**config.mk**
```make
export PLATFORM = asap7
export DESIGN_NAME = fetch_unit
export DESIGN_NICKNAME = d
export VERILOG_FILES = /design/src/rtl/fetch_unit.sv
export SDC_FILE = /design/constraint.sdc
export NUM_CORES = 1
export LEC_CHECK = 0
export BUFFER_PORTS_ARGS = -buffer_cell BUFx2_ASAP7_75t_R
export CORE_UTILIZATION = 60
export CORNER = TC
export CTS_CLUSTER_SIZE = 20
export DETAILED_ROUTE_END_ITERATION = 6
export GPL_TIMING_DRIVEN = 1
export HOLD_SLACK_MARGIN = 2.0
export PLACE_DENSITY = 0.84
export SLEW_MARGIN = 5
export SYNTH_ARGS = -nofsm -noshare
export SYNTH_HDL_FRONTEND = slang
export SYNTH_SLANG_ARGS = --single-unit
```
**constraint.sdc**
```tcl
# times in ps, capacitances in fF
create_clock -name clk -period 850 [get_ports clk]
set_clock_uncertainty 20 [all_clocks]
set_input_delay 0 -clock clk [delete_from_list [all_inputs] [get_ports clk]]
set_output_delay 0 -clock clk [all_outputs]
set_load 1 [all_outputs]
```
**src/rtl/fetch_unit.sv**
```systemverilog
// Instruction fetch requester: issues sequential word reads to a 1-cycle-latency
// program memory and queues returned words for decode behind a valid/ready handshake.
module fetch_unit #(
  parameter logic [31:0] RESET_PC  = 32'h0000_0000,
  parameter int          BUF_DEPTH = 2
) (
  input  logic        clk,
  input  logic        rst_n,
  input  logic        fetch_en,
  output logic [31:0] mem_address,
  output logic        mem_read,
  output logic        mem_write,
  output logic [31:0] mem_write_data,
  input  logic [31:0] mem_read_data,
  input  logic        redirect_valid,
  input  logic [31:0] redirect_pc,
  output logic        inst_valid,
  input  logic        inst_ready,
  output logic [31:0] inst_data,
  output logic [31:0] inst_pc
);

  // Handshake: the head entry transfers in any cycle where inst_valid and
  // inst_ready are both 1 at the rising edge; a redirect in that cycle cancels it.

  localparam int PW = (BUF_DEPTH > 1) ? $clog2(BUF_DEPTH) : 1;
  localparam int CW = $clog2(BUF_DEPTH + 1);
  localparam logic [31:0]   START_PC = RESET_PC & ~32'h3;
  localparam logic [CW-1:0] DEPTH_CW = CW'(BUF_DEPTH);

  typedef enum logic {STOP = 1'b0, RUN = 1'b1} state_t;

  state_t        state;
  logic [31:0]   fetch_pc;
  logic [31:0]   issued_pc;
  logic          inflight;
  logic          kill;
  logic [CW-1:0] count;
  logic [PW-1:0] rd_ptr;
  logic [PW-1:0] wr_ptr;
  logic [PW-1:0] rd_next;
  logic [31:0]   buf_data [BUF_DEPTH];
  logic [31:0]   buf_pc   [BUF_DEPTH];

  logic          issue;
  logic          push;
  logic          pop;
  logic [CW:0]   occupancy;

  always_comb begin
    pop       = inst_valid & inst_ready & ~redirect_valid;
    push      = inflight & ~kill & ~redirect_valid;
    // Slots that will be spoken for after this cycle, before any new issue.
    occupancy = {1'b0, count} + {{CW{1'b0}}, inflight}
              - {{CW{1'b0}}, (inst_valid & inst_ready)};
    issue     = (state == RUN) & fetch_en & ~redirect_valid
              & (occupancy < {1'b0, DEPTH_CW});
    rd_next   = rd_ptr + PW'(1);
  end

  assign mem_read       = issue;
  assign mem_address    = fetch_pc;
  assign mem_write      = 1'b0;
  assign mem_write_data = 32'h0;
  assign inst_valid     = (count != '0);

  always_ff @(posedge clk or negedge rst_n) begin
    if (!rst_n) begin
      state     <= STOP;
      fetch_pc  <= START_PC;
      issued_pc <= 32'h0;
      inflight  <= 1'b0;
      kill      <= 1'b0;
      count     <= '0;
      rd_ptr    <= '0;
      wr_ptr    <= '0;
      inst_data <= 32'h0;
      inst_pc   <= 32'h0;
    end else begin
      case (state)
        STOP: if (fetch_en)  state <= RUN;
        RUN:  if (!fetch_en) state <= STOP;
        default: state <= STOP;
      endcase

      inflight <= issue;
      kill     <= redirect_valid & inflight;

      if (redirect_valid) begin
        fetch_pc <= redirect_pc & ~32'h3;
      end else if (issue) begin
        fetch_pc  <= fetch_pc + 32'd4;
        issued_pc <= fetch_pc;
      end

      if (redirect_valid) begin
        count  <= '0;
        rd_ptr <= '0;
        wr_ptr <= '0;
      end else begin
        count <= count + CW'(push) - CW'(pop);
        if (push) wr_ptr <= wr_ptr + PW'(1);
        if (pop)  rd_ptr <= rd_next;
        // Head registers: next stored entry, or the arriving word if the buffer drains to it.
        if (pop && count > CW'(1)) begin
          inst_data <= buf_data[rd_next];
          inst_pc   <= buf_pc[rd_next];
        end else if (push && (count == '0 || (pop && count == CW'(1)))) begin
          inst_data <= mem_read_data;
          inst_pc   <= issued_pc;
        end
      end
    end
  end

  always_ff @(posedge clk) begin
    if (push) begin
      buf_data[wr_ptr] <= mem_read_data;
      buf_pc[wr_ptr]   <= issued_pc;
    end
  end

  always_ff @(posedge clk) begin
    if (rst_n && push && !pop)
      assert (count != DEPTH_CW) else $error("fetch_unit: push into full instruction buffer");
  end

endmodule

```
==> impl_metrics.tcl, run 1 <==
set metrics [dict create \
    worstPathArrival_ps 477 \
    dp.final_hpwl_um 2300 \
    pre_cts_slack_ps 394 \
    die_x_um 19.2 \
    min_period_ps 497 \
    leakage_nw 190 \
    path_clk_slew_ps 18 \
    violations "hold timing" \
    cts_tree "built" \
    cts.sinks 253 \
    drt_wl_total_um 4570 \
    drive_gt1_frac 0.478 \
    grt_remaining_overflow 0 \
    die_area_um2 369 \
    crit_required_ps 830 \
    rows 63 \
    critPathMaxFanout 40 \
    multi_input_area_um2 77.3 \
    setup-violations-final 0 \
    synth_async_sr_flop_share 0.510 \
    io_buffers 160 \
    antenna_cells 0 \
    crit_type "reg2out" \
    synthesis.area_um2 178 \
    cts_buffers 29 \
    grt_max_degree 95 \
    final.setup.worst_slack_ps 353 \
    ant_nets 0 \
    design_area_um2 231 \
    wl_per_cell_um 2.14 \
    initial_utilization 0.609 \
    cap_violations 0 \
    clock_latency_ps 102 \
    dr_wl_m4_um 630 \
    ys_seq_area_frac 0.478 \
    cpPeakStageDelay_ps 125 \
    avgSynthCellArea_um2 0.136 \
    grt_pass1_vias 13600 \
    cts-root-buf "BUFx4" \
    irDropWorstVdd_v 0.00230 \
    clockBufferDepth 3 \
    gp_congestion 0.548 \
    wl_m3_um 2390 \
    power_density_nw_per_um2 4340 \
    fin_nets 2051 \
    critPathCaptureType "output pin" \
    power_mw 1.00 \
    synth_ff_type "DFFASRHQNx1" \
    synth_cell_types 35 \
    clock.fmax_mhz 2010 \
    hold_ws_ps -5.88 \
    min_path_type "in2async" \
    finalCritPeriodShare 0.585 \
    final_core_util 0.790 \
    firstDrtPassIters 4 \
    path_cells "AO21x1 > AO21x1 > NAND2x1 > INVx1 > BUFx2" \
    synth_seq_cells 253 \
    tns_ps 0 \
    reg2reg_slack_ps 368 \
    outcome "finished, violations left" \
    nFillCells 1096 \
    rsz0062_at_grt "no" \
    cpLargestDelayFamily "buffers and inverters" \
    htreeDepth 1 \
    regArea_um2 85.1 \
    final_hold_viol_count 7 \
    grt_pass1_wl_um 6560 \
    yosys_warnings 1 \
    via_count 15100 \
    drc 0 \
    crit_top_cell "AO21x1" \
    m2_length_um 1370 \
    path_buf_inv 2 \
    coreArea_um2 292 \
    boundaryPins 200 \
    postPlaceCellArea_um2 192 \
    final_cell_mix "BUFx2 (607), AO21x1 (162), INVx1 (142)" \
    start_kind "flip-flop" \
    tightest_slew_ps 286 \
    postSynthCellCount 1311 \
    slowest_stage "INVx1" \
    maxSlewHeadroom 0.107 \
    chipHeight_um 19.2 \
    syn2layout_area_growth_pct 29.7 \
    grtUsageTotal 0.134 \
    layout_commonest_cell "BUFx2" \
    drt_iter0_drc 457 \
    drt-vias-per-instance 7.09 \
    final_cells 2131 \
    place_inst 1646 \
    drv_slew 0 \
]
sequential cells by signal, summed over array words and instances (netlist names):
register and count:
wr_ptr 1, kill 1, inst_data 32, count 2, buf_data 64, mem_address 30, inst_pc 30, rd_ptr 1
inflight 1, state 1, issued_pc 30, buf_pc 60
worst reg2reg max path: stages, from the launching register on:
cell and delay (ps):
DFFASRHQNx1 93, AO21x1 40, AO21x1 40, NAND2x1 24, INVx1 103, OA211x2 104, OR3x1 30, BUFx2 19
synth_stat cells (4+ instances only):
cell type / instances / area (µm²)
AO21x1: 162 / 14.2
INVx1: 142 / 6.21
AND2x2: 129 / 11.3
DFFASRHQNx1: 129 / 48.9
DFFHQNx1: 124 / 36.2
BUFx2: 122 / 8.89
AOI21x1: 98 / 11.4
NAND2x1: 94 / 8.22
OA211x2: 65 / 7.58
OA21x2: 61 / 6.23
NOR2x1: 40 / 3.50
OR2x2: 38 / 3.32
OR3x1: 18 / 1.57
OR4x1: 16 / 1.63
AO32x1: 13 / 1.52
AND3x1: 9 / 0.787
AND4x1: 8 / 0.816
AO221x1: 8 / 1.17
NOR3x1: 4 / 0.642
OAI21x1: 4 / 0.467
OR5x1: 4 / 0.467
layer usage:
| metal | GRT usage | vias up | part of all wire |
|---|---|---|---|
| M3 | 0.294 | 1419 | 0.52 |
| M5 | 0.0307 | 2 | 0.039 |
| M6 | 0 | 2 | 0 |
| M7 | 0 | - | 0.00066 |
| M2 | 0.295 | 7986 | 0.30 |
| M4 | 0.0305 | 198 | 0.14 |
| M1 | - | 5506 | - |
report_power, final:
part | internal (mW) | switching (mW) | total, mW
clock | 0.144 | 0.123 | 0.268
sequential | 0.439 | 0.0586 | 0.497
combinational | 0.135 | 0.102 | 0.237
repair_timing:
action / 4_1_cts / 5_1_grt
setup buffers: 0 / 0
hold endpoints to repair: 211 / 48
hold buffers: 341 / 90
cells by family (layout without fill, tap and decap cells):
group                  Yosys count  in the layout  synth area share
AO/OA/AOI/OAI                  420            420             0.247
buffers and inverters          268            798            0.0872
flip-flops                     253            253             0.478
AND/OR/NAND/NOR                365            365             0.184
other                            2            166          0.000492
XOR/XNOR                         3              3           0.00270
final timing paths:
check                                              from                          end  cells past startpoint
worst max-delay path                 count[1]$_DFF_PN0_                     mem_read                      5
max in group asynchronous                         rst_n    inst_data[25]$_DFFE_PN0P_                      7
worst min register to register  buf_pc[1][21]$_DFFE_PP_      buf_pc[1][21]$_DFFE_PP_                      1
worst max register to register       count[1]$_DFF_PN0_  mem_address[27]$_DFFE_PN0P_                      7
worst min-delay path                              rst_n  mem_address[18]$_DFFE_PN0P_                      7
min in group clk                      mem_read_data[10]    buf_data[0][10]$_DFFE_PP_                      8
layout make-up:
cell class	instances	area share
clock buffers	53	0.0298
repair buffers	602	0.192
flip-flops and latches	253	0.369
inverters	142	0.0269
multi-input cells	788	0.335
tie cells	166	0.0315
clock inverters	1	0.000316
well taps	126	0.0159
No activity file was read; power rests on OpenSTA's default activity.
==> run 2, diff against run 1 <==
--- a/config.mk
+++ b/config.mk
@@ -6,13 +6,13 @@
 export NUM_CORES = 1
 export LEC_CHECK = 0
 export BUFFER_PORTS_ARGS = -buffer_cell BUFx2_ASAP7_75t_R
-export CORE_UTILIZATION = 60
+export CORE_UTILIZATION = 52
 export CORNER = TC
 export CTS_CLUSTER_SIZE = 20
 export DETAILED_ROUTE_END_ITERATION = 6
 export GPL_TIMING_DRIVEN = 1
 export HOLD_SLACK_MARGIN = 2.0
-export PLACE_DENSITY = 0.84
+export PLACE_DENSITY = 0.78
 export SLEW_MARGIN = 5
 export SYNTH_ARGS = -nofsm -noshare
 export SYNTH_HDL_FRONTEND = slang
==> constraint.sdc (replaced) <==
# times in ps, capacitances in fF
create_clock -name clk -period 410 [get_ports clk]
set_clock_uncertainty 20 [all_clocks]
set_input_delay 0 -clock clk [delete_from_list [all_inputs] [get_ports clk]]
set_output_delay 0 -clock clk [all_outputs]
set_load 1 [all_outputs]
==> run 2 against run 1 <==
Against the previous run: the flow now finishes without violations; register-to-register slack lost 350 ps; sequential power is 110% higher; clock power increased by 130%; global-route usage down 1.5 points; critical path type is now reg2reg; final area increased by 2.1%; critical endpoint is now mem_address[13]$_DFFE_PN0P_; largest power group unchanged.
==> impl_metrics.tcl, run 2 (synthesis results as in run 1) <==
set metrics [dict create \
    pwr-share-comb 0.230 \
    grt_remaining_overflow 0 \
    wl_per_cell_um 2.05 \
    ant_nets 0 \
    maxSlewHeadroom 0.481 \
    die_x_um 20.5 \
    syn2layout_area_growth_pct 32.4 \
    clock_latency_ps 104 \
    tightest_slew_ps 166 \
    p_int_mw 1.55 \
    clkPwrFrac 0.289 \
    min_period_ps 391 \
    antenna_cells 0 \
    cts_buffers 30 \
    rsz0062_at_grt "no" \
    leakage_nw 198 \
    cts_tree "built" \
    irDropWorstVdd_v 0.00337 \
    clock.fmax_mhz 2550 \
    initial_utilization 0.525 \
    gp_congestion 0.550 \
    path_clk_slew_ps 16 \
    outcome "finished, final reports clean" \
    drv_slew 0 \
    grt_pass1_wl_um 6610 \
    critPathCaptureType "flip-flop" \
    r2r-end "mem_address[13]$_DFFE_PN0P_" \
    final_hold_viol_count 0 \
    firstDrtPassIters 4 \
    setup-violations-final 0 \
    p_sw_frac 0.278 \
    min_from "mem_read_data[0]" \
    drt_wl_total_um 4460 \
    power_switching_uw 597 \
    r2r_cells 9 \
    htreeDepth 1 \
    power_mw 2.14 \
    rows 68 \
    grtUsageTotal 0.119 \
    pwr-share-seq 0.480 \
    io_buffers 160 \
    cts.sinks 253 \
    worstPathArrival_ps 464 \
    timing.rr.start "count[1]$_DFF_PN0_" \
    hold_depth 8 \
    grt_max_degree 95 \
    boundaryPins 200 \
    dp.final_hpwl_um 2400 \
    final_cell_mix "BUFx2 (613), AO21x1 (162), INVx1 (142)" \
    power_density_nw_per_um2 9100 \
    drc 0 \
    largest-register "buf_data" \
    drt-vias-per-instance 6.85 \
    grt_pass1_vias 13600 \
    cts_setup_buffers 0 \
    min_to "buf_data[1][0]$_DFFE_PP_" \
    crit_required_ps 483 \
    largest_reg_flops 64 \
    fin_nets 2086 \
    tns_ps 0 \
    via_count 14900 \
    coreArea_um2 339 \
    reg2reg_slack_ps 19 \
    cts-root-buf "BUFx4" \
    min_path_type "in2reg" \
    largestRegisters "buf_data: 64 flops, buf_pc: 60 flops, inst_data: 32 flops" \
    finalCritPeriodShare 0.955 \
    postCtsHoldBufs 350 \
    drive_gt1_frac 0.488 \
    final_core_util 0.695 \
    layout_commonest_cell "BUFx2" \
    cap_violations 0 \
    drt_iter0_drc 392 \
    critPathMaxFanout 30 \
    chipHeight_um 20.5 \
    crit_type "reg2reg" \
    clockBufferDepth 3 \
    start_kind "flip-flop" \
    die_area_um2 420 \
]
==> run 2: cell types whose count changed in the layout (fill, tap and decap cells not counted), sizes merged <==
| cell | change |
|---|---|
| BUF | +36 |
==> run 2: final cells by class <==
| class | instances | area [µm²] |
|---|---|---|
| tie cells | 166 | 7.26 |
| repair buffers | 636 | 47.8 |
| flip-flops and latches | 253 | 85.1 |
| inverters | 142 | 6.21 |
| well taps | 136 | 3.97 |
| clock inverters | 1 | 0.0729 |
| multi-input cells | 788 | 77.3 |
| clock buffers | 55 | 7.95 |
| fillers | 1496 | 103 |
==> run 2: worst max-delay path by stage <==
stage	startpoint	endpoint	slack, ps	depth (start not counted)
6_report	count[1]$_DFF_PN0_	mem_address[13]$_DFFE_PN0P_	19	9
3_3_place_gp	mem_address[2]$_DFFE_PN0P_	mem_address[31]$_DFFE_PN0P_	58	5
4_1_cts	mem_address[2]$_DFFE_PN0P_	mem_address[29]$_DFFE_PN0P_	34	7
3_5_place_dp	mem_address[2]$_DFFE_PN0P_	mem_address[31]$_DFFE_PN0P_	54	5
5_1_grt	count[1]$_DFF_PN0_	mem_address[19]$_DFFE_PN0P_	13	9
2_1_floorplan	mem_address[2]$_DFFE_PN0P_	mem_address[31]$_DFFE_PN0P_	56	6
==> run 2: layer usage <==
layer  vias up  GRT usage  wire (µm)
M7           -          0          0
M6           0          0          0
M5           2     0.0240        149
M4         154     0.0278        580
M3        1187      0.252       2250
M2        7992      0.277       1470
M1        5577          -          -
==> run 2: metrics by stage <==
step | instances | setup WS, ps | hold WS, ps | instance area, µm²
after global placement | 1674 | 57.6 | -10.4 | 195
after CTS | 2080 | 34.0 | -86.7 | 229
final | 2177 | 18.6 | 6.18 | 236
after global routing | 2177 | 12.8 | 1.85 | 236
after detailed placement | 1674 | 54.1 | -10.4 | 195
after floorplan | 1475 | 56.0 | -41.2 | 185
==> run 2: critical path, cell delays in order, from the launching register on <==
cell         delay [ps]
DFFASRHQNx1          66
AO21x1               32
AO21x1               41
NAND2x1              27
INVx1                41
BUFx6f               41
AO32x1               38
BUFx2                19
AO21x1               21
BUFx2                19
==> run 2: power by group through the flow <==
stage | Combinational, mW | Sequential, mW | Clock (mW)
2_1_floorplan | 0.295 | 1.03 | 0
4_1_cts | 0.467 | 1.03 | 0.620
3_3_place_gp | 0.384 | 1.04 | 0
5_1_grt | 0.519 | 1.04 | 0.646
6_report | 0.494 | 1.03 | 0.620
3_5_place_dp | 0.389 | 1.05 | 0
==> run 3, diff against run 2 <==
--- a/config.mk
+++ b/config.mk
@@ -5,14 +5,14 @@
 export SDC_FILE = /design/constraint.sdc
 export NUM_CORES = 1
 export LEC_CHECK = 0
+export ABC_AREA = 1
 export BUFFER_PORTS_ARGS = -buffer_cell BUFx2_ASAP7_75t_R
-export CORE_UTILIZATION = 52
+export CORE_UTILIZATION = 36
 export CORNER = TC
 export CTS_CLUSTER_SIZE = 20
 export DETAILED_ROUTE_END_ITERATION = 6
 export GPL_TIMING_DRIVEN = 1
 export HOLD_SLACK_MARGIN = 2.0
-export PLACE_DENSITY = 0.78
 export SLEW_MARGIN = 5
 export SYNTH_ARGS = -nofsm -noshare
 export SYNTH_HDL_FRONTEND = slang
==> run 3 against run 2 <==
Against the previous run: flip-flop and latch count unchanged; clock-buffer cell count decreased by 28; fmax is 1.7% higher; clock power decreased by 6.6%; core utilization decreased by 23 points; critical path type unchanged.
==> impl_metrics.tcl, run 3 <==
set metrics [dict create \
    outcome "finished, final reports clean" \
    finalCritPeriodShare 0.938 \
    r2r_cells 10 \
    cap_violations 0 \
    ant_nets 0 \
    drv_slew 0 \
    cts-root-buf "BUFx8" \
    synth_cell_types 31 \
    boundaryPins 200 \
    crit_type "reg2reg" \
    synth_xor_area_frac 0.0113 \
    rsz0062_at_grt "no" \
    final_core_util 0.470 \
    crit_start "count[1]$_DFF_PN0_" \
    synth_async_sr_flop_share 0.510 \
    wl_per_cell_um 1.92 \
    final_hold_viol_count 0 \
    synth_ff_type "DFFASRHQNx1" \
    drc 0 \
    drt_iter0_drc 234 \
    largestRegisters "buf_data: 64 flops, buf_pc: 60 flops, inst_data: 32 flops" \
    yosysTopAreaCellShare 0.265 \
    cts.sinks 253 \
    power_mw 2.38 \
    antenna_cells 0 \
    htreeDepth 1 \
    clock.fmax_mhz 2600 \
    largest-register "buf_data" \
    synth_fa_ha_area_frac 0 \
    synthesis.area_um2 184 \
    multi_input_area_um2 83.8 \
    synth_comb_area_leader "simple AND/OR/NAND/NOR gates" \
    ys_seq_area_frac 0.461 \
    grtUsageTotal 0.0834 \
    avgSynthCellArea_um2 0.134 \
    clockBufferDepth 3 \
    critPathCaptureType "flip-flop" \
    min_period_ps 385 \
    maxSlewHeadroom 0.550 \
    largest_reg_flops 64 \
    grt_pass1_wl_um 6700 \
    postSynthCellCount 1378 \
    cts_tree "built" \
    nFillCells 2566 \
    grt_pass1_vias 13300 \
    cp.depth 10 \
    crit_required_ps 452 \
    coreArea_um2 506 \
    path_clk_slew_ps 16 \
    reg2reg_slack_ps 25 \
    synth_top_cell_by_area "DFFASRHQNx1" \
    synth.area.top_cells "DFFASRHQNx1 (27%), DFFHQNx1 (20%), AO21x1 (11%)" \
    grt_max_degree 85 \
    worstPathArrival_ps 427 \
    drt-vias-per-instance 6.31 \
    rows 83 \
    die_area_um2 607 \
    path_buf_inv 5 \
    cpLargestDelayFamily "buffers and inverters" \
    drive_gt1_frac 0.386 \
    dp.final_hpwl_um 2620 \
    setup-violations-final 0 \
    fin_nets 2091 \
    tightest_slew_ps 144 \
    initial_utilization 0.365 \
    drt_wl_total_um 4230 \
    synth_seq_cells 253 \
    yosys.area_share.simple 0.224 \
    yosys_warnings 1 \
    irDropWorstVdd_v 0.00407 \
    cts_buffers 17 \
    via_count 13900 \
    cpPeakStageDelay_ps 82 \
    critPathCapture "inst_data[0]$_DFFE_PN0P_" \
    io_buffers 160 \
    synth_common_cells "AO21x1 (236), NOR2x1 (218), INVx1 (134)" \
    start_kind "flip-flop" \
    final_cell_mix "BUFx2 (557), AO21x1 (236), NOR2x1 (218)" \
    layout_commonest_cell "BUFx2" \
    r2r-end "inst_data[0]$_DFFE_PN0P_" \
    crit_top_cell "BUFx2" \
    clock_latency_ps 86 \
    chipHeight_um 24.6 \
    syn2layout_area_growth_pct 28.8 \
    firstDrtPassIters 3 \
    die_x_um 24.6 \
    gp_congestion 0.538 \
    critPathMaxFanout 45 \
    timing.rr.start "count[1]$_DFF_PN0_" \
    min_path_type "in2async" \
    synth.most_common_cell "AO21x1" \
    design_area_um2 238 \
    synth_compound_area_frac 0.219 \
    tns_ps 0 \
    postPlaceCellArea_um2 202 \
    grt_remaining_overflow 0 \
    path_cells "NAND2x2 > NAND2x1 > BUFx2 > INVx2 > AND3x1 > BUFx6f > NOR2x1 > BUFx2 > OAI22x1 > BUFx2" \
    slowest_stage "DFFASRHQNx1" \
    leakage_nw 181 \
    regArea_um2 85.1 \
    power_density_nw_per_um2 10000 \
]
==> run 3: cell count changes after synthesis, moves of 16 or more <==
cell     previous run  this run
OAI21x1             4        43
AOI22x1             1        25
OAI22x1             0        42
AOI21x1            98        28
NOR2x1             40       218
AO21x1            162       236
BUFx2             122       106
NAND2x1            94        62
OR4x1              16         0
OA211x2            65         0
OR2x2              38         1
OA21x2             61        17
==> run 3: logic make-up after synthesis <==
| logic type | after synthesis |
|---|---|
| AND/OR/NAND/NOR | 459 |
| AO/OA/AOI/OAI | 391 |
| buffers and inverters | 260 |
| flip-flops | 253 |
| XOR/XNOR | 13 |
| other | 2 |
==> run 3: worst reg2reg max path, stage delays in order (launching register included) <==
cell	delay (ps)
DFFASRHQNx1	82
NAND2x2	24
NAND2x1	18
BUFx2	27
INVx2	12
AND3x1	31
BUFx6f	34
NOR2x1	53
BUFx2	25
OAI22x1	11
BUFx2	25
==> run 3: power breakdown <==
group          switching, mW  total [mW]  internal [mW]  leakage [nW]
registers              0.147        1.11          0.962          50.3
logic                  0.293       0.695          0.402           121
clock network          0.263       0.579          0.316          9.76
total                  0.703        2.38           1.68           181
==> run 3: how the worst min path moves through the flow <==
stage / startpoint / to / slack (ps) / depth (start not counted)
after floorplan: rst_n / count[0]$_DFF_PN0_ / -41 / 0
after global placement: fetch_en / state$_DFF_PN0_ / -13 / 1
after detailed placement: fetch_en / state$_DFF_PN0_ / -13 / 1
after CTS: fetch_en / state$_DFF_PN0_ / -71 / 3
after global routing: mem_read_data[31] / buf_data[0][31]$_DFFE_PP_ / 5 / 7
final: rst_n / inst_data[23]$_DFFE_PN0P_ / 4 / 6
==> run 3: stage by stage <==
stage	cells	setup WS [ps]	hold slack (ps)
4_1_cts	2170	24.5	-71.1
3_3_place_gp	1777	77.0	-12.7
6_report	2198	25.2	4.39
3_5_place_dp	1777	75.0	-12.9
2_1_floorplan	1542	102	-41.2
5_1_grt	2198	10.7	5.09
==> run 3: cell type report <==
class	count	area share
repair buffers	580	0.183
clock inverters	2	0.00172
tie cells	166	0.0306
inverters	141	0.0267
well taps	166	0.0204
multi-input cells	863	0.353
clock buffers	27	0.0263
flip-flops and latches	253	0.358
==> run 3: timing repair <==
item / 4_1_cts / 5_1_grt
hold buffers: 364 / 28
setup buffers: 0 / 0
endpoints found under the hold margin: 214 / 12
==> run 3: metal layers <==
metal  global-route usage  vias up  wire [µm]
M6                      0        0          0
M1                      -     5502          -
M3                  0.176      647       2090
M5                 0.0144        0        101
M7                      0        -          0
M4                 0.0178      128        340
M2                  0.197     7599       1690
